File: src/rtl/alu_ctrl_pkg.sv
// Shared encodings for the ALU operand-select sequencer: instruction classes,
// operand mux selects and FSM state encoding.
package alu_ctrl_pkg;

    localparam logic [2:0] CLS_R      = 3'd0;
    localparam logic [2:0] CLS_I      = 3'd1;
    localparam logic [2:0] CLS_LUI    = 3'd2;
    localparam logic [2:0] CLS_AUIPC  = 3'd3;
    localparam logic [2:0] CLS_BRANCH = 3'd4;
    localparam logic [2:0] CLS_JAL    = 3'd5;
    localparam logic [2:0] CLS_JALR   = 3'd6;
    localparam logic [2:0] CLS_ILL    = 3'd7;

    localparam logic [1:0] OPA_RS1  = 2'b00;
    localparam logic [1:0] OPA_PC   = 2'b01;
    localparam logic [1:0] OPA_ZERO = 2'b10;

    localparam logic [1:0] OPB_RS2  = 2'b00;
    localparam logic [1:0] OPB_4    = 2'b01;
    localparam logic [1:0] OPB_IMM  = 2'b10;

    typedef enum logic [1:0] {
        IDLE = 2'd0,
        EX1  = 2'd1,
        EX2  = 2'd2,
        DONE = 2'd3
    } state_t;

    // Classes that need a second ALU pass for the branch/jump target.
    function automatic logic is_two_pass(input logic [2:0] cls);
        return (cls == CLS_BRANCH) || (cls == CLS_JAL) || (cls == CLS_JALR);
    endfunction

endpackage

File: src/rtl/opsel_decode.sv
// Operand-mux select decode from registered {state, class}; selects stay
// 00/00 with no subtract outside the two execute passes.
module opsel_decode
    import alu_ctrl_pkg::*;
(
    input  state_t      i_state,
    input  logic [2:0]  i_cls,
    output logic [1:0]  o_opa_sel,
    output logic [1:0]  o_opb_sel,
    output logic        o_alu_sub
);

    always_comb begin
        o_opa_sel = OPA_RS1;
        o_opb_sel = OPB_RS2;
        o_alu_sub = 1'b0;
        if (i_state == EX1) begin
            case (i_cls)
                CLS_I: begin
                    o_opb_sel = OPB_IMM;
                end
                CLS_LUI: begin
                    o_opa_sel = OPA_ZERO;
                    o_opb_sel = OPB_IMM;
                end
                CLS_AUIPC: begin
                    o_opa_sel = OPA_PC;
                    o_opb_sel = OPB_IMM;
                end
                CLS_BRANCH: begin
                    o_alu_sub = 1'b1;
                end
                CLS_JAL, CLS_JALR: begin
                    o_opa_sel = OPA_PC;
                    o_opb_sel = OPB_4;
                end
                default: begin
                end
            endcase
        end else if (i_state == EX2) begin
            // Second pass computes the target.
            case (i_cls)
                CLS_BRANCH, CLS_JAL: begin
                    o_opa_sel = OPA_PC;
                    o_opb_sel = OPB_IMM;
                end
                CLS_JALR: begin
                    o_opa_sel = OPA_RS1;
                    o_opb_sel = OPB_IMM;
                end
                default: begin
                end
            endcase
        end
    end

endmodule

File: src/rtl/alu_opsel_sequencer.sv
// Execute-stage controller: sequences the shared ALU over one or two passes
// per instruction class and holds the captured results until accepted.
module alu_opsel_sequencer
    import alu_ctrl_pkg::*;
#(
    parameter int XLEN = 32
) (
    input  logic            clk,
    input  logic            rst,
    input  logic            in_valid,
    output logic            in_ready,
    input  logic [2:0]      in_cls,
    input  logic [XLEN-1:0] alu_res,
    output logic [1:0]      opa_sel,
    output logic [1:0]      opb_sel,
    output logic            alu_sub,
    output logic            out_valid,
    input  logic            out_ready,
    output logic [XLEN-1:0] out_res0,
    output logic [XLEN-1:0] out_res1,
    output logic            out_two,
    output logic            out_illegal
);

    state_t            r_state;
    logic [2:0]        r_cls;
    logic [XLEN-1:0]   r_res0;
    logic [XLEN-1:0]   r_res1;
    logic              r_two;
    logic              r_illegal;

    logic [1:0]        w_opa_sel;
    logic [1:0]        w_opb_sel;
    logic              w_alu_sub;

    always_ff @(posedge clk) begin
        if (rst) begin
            r_state   <= IDLE;
            r_cls     <= CLS_R;
            r_res0    <= '0;
            r_res1    <= '0;
            r_two     <= 1'b0;
            r_illegal <= 1'b0;
        end else begin
            case (r_state)
                IDLE: begin
                    if (in_valid) begin
                        r_cls     <= in_cls;
                        r_illegal <= (in_cls == CLS_ILL);
                        r_res1    <= '0;
                        r_two     <= 1'b0;
                        r_state   <= EX1;
                    end
                end
                EX1: begin
                    r_res0  <= alu_res;
                    r_state <= is_two_pass(r_cls) ? EX2 : DONE;
                end
                EX2: begin
                    // JALR targets are halfword-aligned by clearing bit 0.
                    r_res1  <= (r_cls == CLS_JALR) ? {alu_res[XLEN-1:1], 1'b0} : alu_res;
                    r_two   <= 1'b1;
                    r_state <= DONE;
                end
                DONE: begin
                    if (out_ready) begin
                        r_state <= IDLE;
                    end
                end
                default: r_state <= IDLE;
            endcase
        end
    end

    opsel_decode u_opsel_decode (
        .i_state   (r_state),
        .i_cls     (r_cls),
        .o_opa_sel (w_opa_sel),
        .o_opb_sel (w_opb_sel),
        .o_alu_sub (w_alu_sub)
    );

    assign in_ready    = (r_state == IDLE) && !rst;
    assign out_valid   = (r_state == DONE) && !rst;
    assign opa_sel     = rst ? OPA_RS1 : w_opa_sel;
    assign opb_sel     = rst ? OPB_RS2 : w_opb_sel;
    assign alu_sub     = rst ? 1'b0 : w_alu_sub;
    assign out_res0    = r_res0;
    assign out_res1    = r_res1;
    assign out_two     = r_two;
    assign out_illegal = r_illegal;

endmodule
File: config.mk
export PLATFORM = ihp-sg13g2
export DESIGN_NAME = alu_opsel_sequencer
export DESIGN_NICKNAME = d
export VERILOG_FILES = /design/src/rtl/alu_ctrl_pkg.sv /design/src/rtl/opsel_decode.sv /design/src/rtl/alu_opsel_sequencer.sv
export SDC_FILE = /design/constraint.sdc
export NUM_CORES = 1
export LEC_CHECK = 0
export ABC_AREA = 1
export ABC_CLOCK_PERIOD_IN_PS = 1400
export BUFFER_PORTS_ARGS = -buffer_cell sg13g2_buf_2
export CORE_MARGIN = 25
export CORE_UTILIZATION = 55
export DETAILED_ROUTE_END_ITERATION = 6
export PLACE_DENSITY = 0.87
export SLEW_MARGIN = 20
export SYNTH_ARGS = -nofsm -noshare
export SYNTH_HDL_FRONTEND = slang
export SYNTH_HIERARCHICAL = 1
export SYNTH_SLANG_ARGS = --single-unit
export TNS_END_PERCENT = 100
File: constraint.sdc
create_clock -name clk -period 1.4 [get_ports clk]
set_input_delay 0.14 -clock clk [delete_from_list [all_inputs] [get_ports clk]]
set_output_delay 0.14 -clock clk [all_outputs]
set_load 0.01 [all_outputs]
==> impl_metrics.env, run 1 <==
export IMPL_firstDrtPassIters=4
export IMPL_ys_seq_area_frac=0.609
export IMPL_slew_viol_final=0
export IMPL_tightest_slew_ns=0.197
export IMPL_drv_cap=0
export IMPL_area_growth_pct=42.9
export IMPL_status="finished with violations"
export IMPL_metal2_length_mm=8.23
export IMPL_portBuffers=111
export IMPL_antenna_found_initial=0
export IMPL_finalSetupTns_ns=0
export IMPL_hp_class="input port to register"
export IMPL_irDropWorstVdd_uv=6720
export IMPL_viasPerCell=5.31
export IMPL_cts_tree="built"
export IMPL_start_kind="register"
export IMPL_antenna_cells=0
export IMPL_ys_flop_type="dfrbpq_1"
export IMPL_hold_viol=0
export IMPL_wl_per_cell_um=25.2
export IMPL_synth_area_per_cell_um2=17.8
export IMPL_fin_util=0.821
export IMPL_drt_antenna_violating_nets=0
export IMPL_critPathCapture="opa_sel[0]"
export IMPL_wl_metal4_um=624
export IMPL_io_pins=112
export IMPL_post_dp_hpwl_mm=11.1
export IMPL_synth_seq_cells=71
export IMPL_syn_cell_area_um2=5720
export IMPL_synth_most_common_cell="dfrbpq_1"
export IMPL_synthTopCellsByArea="dfrbpq_1 61%, a21oi_1 6.3%, a22oi_1 5.9%"
export IMPL_r2r_end="out_res0[4]"
export IMPL_route_metal3_wl_mm=5.64
export IMPL_critPathMaxFanout=7
export IMPL_nWellTaps=0
export IMPL_initial_core_util=0.574
export IMPL_crit_arrival_ns=1.17
export IMPL_yosys_warnings=4
export IMPL_wirelength_mm=14.5
export IMPL_clock_root_buffer="buf_4"
export IMPL_nets=607
export IMPL_routabilityCongestion=0.525
export IMPL_cp_startpoint="r_state[1]"
export IMPL_cts_max_level=4
export IMPL_drv_fanout=1
export IMPL_die_y_um=152
export IMPL_clk_path_buf_depth=2
export IMPL_num_rows=26
export IMPL_critical_path_cell_chain="buf_4 -> nand2_2 -> nor2_1 -> nand2_1 -> nand3_1 -> nor2b_1 -> buf_2"
export IMPL_fmax_mhz=763
export IMPL_drc=0
export IMPL_first_global_vias=3121
export IMPL_syn_inst=321
export IMPL_drt_initial_drc_count=223
export IMPL_p_leak_nw=176
export IMPL_grt_max_degree=17
export IMPL_synthTopCellsByCount="71 x dfrbpq_1, 41 x inv_1, 40 x a21oi_1"
export IMPL_rrSetupSlack_ns=0.24
export IMPL_yosys_area_top_type="dfrbpq_1"
export IMPL_required_ns=1.26
export IMPL_core_um2=9950
export IMPL_timing_rr_start="r_state[0]"
export IMPL_clkTransAtPathRegs_ns=0.03
export IMPL_dieArea_um2=23100
export IMPL_clock_sinks=71
export IMPL_failed_checks="fanout limit"
export IMPL_r2r_cells=6
export IMPL_rsz0062_at_grt="no"
export IMPL_synth_cell_types=24
export IMPL_grt_overflow=0
export IMPL_numCtsBuffers=17
export IMPL_crit_type="register to output pin"
export IMPL_skew_ns=0.00207
export IMPL_slew_limit_headroom=0.921
export IMPL_final_min_clock_period_ns=1.31
export IMPL_endpoint_kind="output pin"
export IMPL_fin_crit_sh=0.937
export IMPL_finalSetupViolCount=0
export IMPL_postPlaceCellArea_um2=7170
export IMPL_power_mw=5.39
export IMPL_grt_pass1_wl_mm=22.0
export IMPL_vias=3052
export IMPL_grt_use_total=0.0857
export IMPL_insertion_delay_ns=0.34
export IMPL_slowest_stage="dfrbpq_2"
export IMPL_yosysTopAreaCellShare=0.609
export IMPL_final_area_um2=8170
export IMPL_die_w_um=152
export IMPL_powerDensity_nw_per_um2=659
export IMPL_max_stage_delay_ns=0.23
export IMPL_drive_above_1_share=0.254
## power breakdown
group          internal, mW  switching (mW)  total (mW)
Sequential             3.05          0.0975        3.15
Clock                 0.880           0.556        1.44
Combinational         0.341           0.463       0.805
Total                  4.27            1.12        5.39
## metrics by stage
stage          std cells  setup WS, ns  hold slack [ns]
4_1_cts              575        0.0192           0.0110
3_5_place_dp         515         0.275            0.301
5_1_grt              575       0.00789           0.0154
6_report             575        0.0889           0.0271
3_3_place_gp         515         0.355            0.298
2_1_floorplan        391         0.521            0.239
## layout by cell type, fill, tap and decap left out, types with 2 or more instances in the layout
master,n
a21oi_1,40
nand2_1,13
nor3_1,5
o21ai_1,36
inv_2,2
a22oi_1,31
inv_1,50
inv_4,2
buf_1,29
nand3_1,5
nor2_2,2
buf_8,16
nor2_1,37
nor2b_1,5
buf_2,116
buf_4,2
nand2_2,3
tiehi,71
dlygate4sd3_1,34
dfrbpq_1,70
## kinds of logic after synthesis
kind of cell,count (synthesis),synth area share
AO/OA/AOI/OAI,107,0.179
AND/OR/NAND/NOR,74,0.105
flip-flops,71,0.609
buffers and inverters,67,0.103
XOR/XNOR,1,0.00254
other,1,0.00127
## layout make-up
| class | instances | area, µm² |
|---|---|---|
| multi-input cells | 182 | 1640 |
| flip-flops and latches | 71 | 3480 |
| inverters | 45 | 259 |
| clock buffers | 17 | 392 |
| fillers | 379 | 1780 |
| tie cells | 71 | 515 |
| repair buffers | 180 | 1830 |
| clock inverters | 9 | 49.0 |
## metal layers
| metal | global-route usage | share of wire |
|---|---|---|
| Metal3 | 0.115 | 0.39 |
| Metal5 | 0 | 0 |
| Metal2 | 0.240 | 0.57 |
| Metal4 | 0.00309 | 0.043 |
## worst max-delay path: cells and delay by family, from the launching register on
family                 cells  cell delay, ns
buffers and inverters      2            0.24
flip-flops                 1            0.23
AND/OR/NAND/NOR            5            0.36
## how the worst min path moves through the flow
stage	from	end	slack, ns	depth (start not counted)
after floorplan	alu_res[10]	out_res0[10]	0.24	2
after global placement	out_illegal	out_illegal	0.30	2
after global routing	in_cls[1]	r_cls[1]	0.02	3
final	in_cls[1]	r_cls[1]	0.03	3
after detailed placement	out_res1[0]	out_res1[0]	0.30	2
after CTS	in_cls[1]	r_cls[1]	0.01	3
## flip-flops by register name, indices dropped and copies added, names as in the netlist
signal,cells
out_illegal,1
out_res0,32
r_state,2
r_cls,3
out_res1,32
out_two,1
## repair_timing
item                                   CTS  global route
pin swaps                                0             0
endpoints found under the hold margin   41             0
gates resized for setup                  1             2
cloned                                   0             0
setup buffers                            0             0
hold buffers                            34             0
setup endpoints to repair                2             5
Note: power is estimated with default switching activity, not from simulation.
==> run 2, diff against run 1 <==
--- a/config.mk
+++ b/config.mk
@@ -9,9 +9,9 @@
 export ABC_CLOCK_PERIOD_IN_PS = 1400
 export BUFFER_PORTS_ARGS = -buffer_cell sg13g2_buf_2
 export CORE_MARGIN = 25
-export CORE_UTILIZATION = 55
+export CORE_UTILIZATION = 40
 export DETAILED_ROUTE_END_ITERATION = 6
-export PLACE_DENSITY = 0.87
+export PLACE_DENSITY = 0.66
 export SLEW_MARGIN = 20
 export SYNTH_ARGS = -nofsm -noshare
 export SYNTH_HDL_FRONTEND = slang
==> impl_metrics.env, run 2 (synthesis gave the netlist of run 1 again) <==
export IMPL_failed_checks="fanout limit"
export IMPL_skew_ns=0.00266
export IMPL_initial_core_util=0.410
export IMPL_wl_metal4_um=304
export IMPL_irDropWorstVdd_uv=9130
export IMPL_dieArea_um2=28700
export IMPL_insertion_delay_ns=0.33
export IMPL_pre_cts_slack_ns=0.206
export IMPL_fill_cells=772
export IMPL_area_growth_pct=44.9
export IMPL_cts_max_level=4
export IMPL_drive_above_1_share=0.253
export IMPL_die_w_um=170
export IMPL_num_rows=31
export IMPL_p_leak_nw=402
export IMPL_fmax_mhz=798
export IMPL_post_dp_hpwl_mm=11.0
export IMPL_drc=0
export IMPL_fin_util=0.594
export IMPL_status="finished with violations"
export IMPL_slew_viol_final=0
export IMPL_hold_ws_ns=0.0367
export IMPL_antenna_found_initial=0
export IMPL_crit_arrival_ns=1.11
export IMPL_nets=616
export IMPL_drt_initial_drc_count=187
export IMPL_finalSetupViolCount=0
export IMPL_grt_pass1_wl_mm=21.3
export IMPL_slowest_stage="dfrbpq_2"
export IMPL_wirelength_mm=13.8
export IMPL_grt_overflow=0
export IMPL_finalSetupTns_ns=0
export IMPL_placedCellCount=524
export IMPL_fin_crit_sh=0.895
export IMPL_clkTransAtPathRegs_ns=0.03
export IMPL_portBuffers=111
export IMPL_drv_fanout=1
export IMPL_drt_antenna_violating_nets=0
export IMPL_critPathMaxFanout=7
export IMPL_antenna_cells=0
export IMPL_drv_cap=0
export IMPL_firstDrtPassIters=4
export IMPL_whs_path_depth=3
export IMPL_hp_class="input port to register"
export IMPL_io_pins=112
export IMPL_r2r_cells=8
export IMPL_critical_path_cell_chain="buf_4 -> inv_4 -> nand2_2 -> nor2b_2 -> nand2_2 -> inv_1 -> nor2b_1 -> buf_2"
export IMPL_metal2_length_mm=7.89
export IMPL_route_metal3_wl_mm=5.63
export IMPL_grt_use_total=0.0669
export IMPL_max_stage_delay_ns=0.21
export IMPL_final_min_clock_period_ns=1.25
export IMPL_final_common_cell="buf_2"
export IMPL_viasPerCell=4.98
export IMPL_setup_ws_ns=0.147
export IMPL_grt_max_degree=17
export IMPL_hold_viol=0
export IMPL_nWellTaps=0
export IMPL_final_area_um2=8290
export IMPL_slew_limit_headroom=0.924
export IMPL_clock_root_buffer="buf_4"
export IMPL_die_y_um=170
export IMPL_endpoint_kind="output pin"
export IMPL_start_kind="register"
export IMPL_final_cell_mix="114 x buf_2, 71 x tiehi, 70 x dfrbpq_1"
export IMPL_required_ns=1.26
export IMPL_core_um2=13900
export IMPL_clk_path_buf_depth=2
export IMPL_numCtsBuffers=17
export IMPL_crit_top_cell="nand2_2"
export IMPL_cts_tree="built"
export IMPL_powerDensity_nw_per_um2=654
export IMPL_power_mw=5.42
export IMPL_tightest_slew_ns=0.190
export IMPL_crit_type="register to output pin"
export IMPL_clock_sinks=71
export IMPL_rsz0062_at_grt="no"
export IMPL_postPlaceCellArea_um2=7280
export IMPL_stdcell_count=584
export IMPL_vias=2908
export IMPL_routabilityCongestion=0.526
export IMPL_first_global_vias=3070
export IMPL_wl_per_cell_um=23.7
[run 2: path summary, 6_finish.rpt]
path	to	slack [ns]	startpoint
worst max register to register	out_res0[12]	0.19	r_state[0]
worst max-delay path	opb_sel[0]	0.15	r_state[1]
worst min-delay path	r_cls[1]	0.04	in_cls[1]
worst min register to register	out_res1[3]	0.32	out_res1[3]
[run 2: where the power goes]
| group | switching (mW) | internal [mW] |
|---|---|---|
| sequential | 0.0948 | 3.05 |
| combinational | 0.450 | 0.379 |
| clock | 0.569 | 0.880 |
| total | 1.11 | 4.31 |
[run 2: final cells by class]
| cell class | instances | area [µm²] | area share |
|---|---|---|---|
| clock buffer | 17 | 392 | 0.0473 |
| sequential | 71 | 3480 | 0.420 |
| timing repair buffer | 189 | 1940 | 0.235 |
| multi-input combinational | 182 | 1650 | 0.199 |
| clock inverter | 9 | 49.0 | 0.00591 |
| tie | 71 | 515 | 0.0622 |
| inverter | 45 | 259 | 0.0313 |
[run 2: critical path: cells and delay by family, from the launching register on]
kind	cells	cell delay, ns
buf+inv	4	0.29
flops	1	0.21
simple gates	4	0.29
[run 2: what timing repair did]
item,in CTS,in global routing
hold buffers,33,1
setup buffers,0,0
pin swaps,0,0
resized for setup,1,3
setup endpoints to repair,2,4
endpoints found under the hold margin,43,1
[run 2: per-layer routing]
layer / share of wire / vias up / global-route usage
Metal5: 0.00029 / - / 0
Metal4: 0.022 / 2 / 0
Metal3: 0.41 / 43 / 0.0983
Metal2: 0.57 / 1280 / 0.178
Metal1: - / 1583 / -
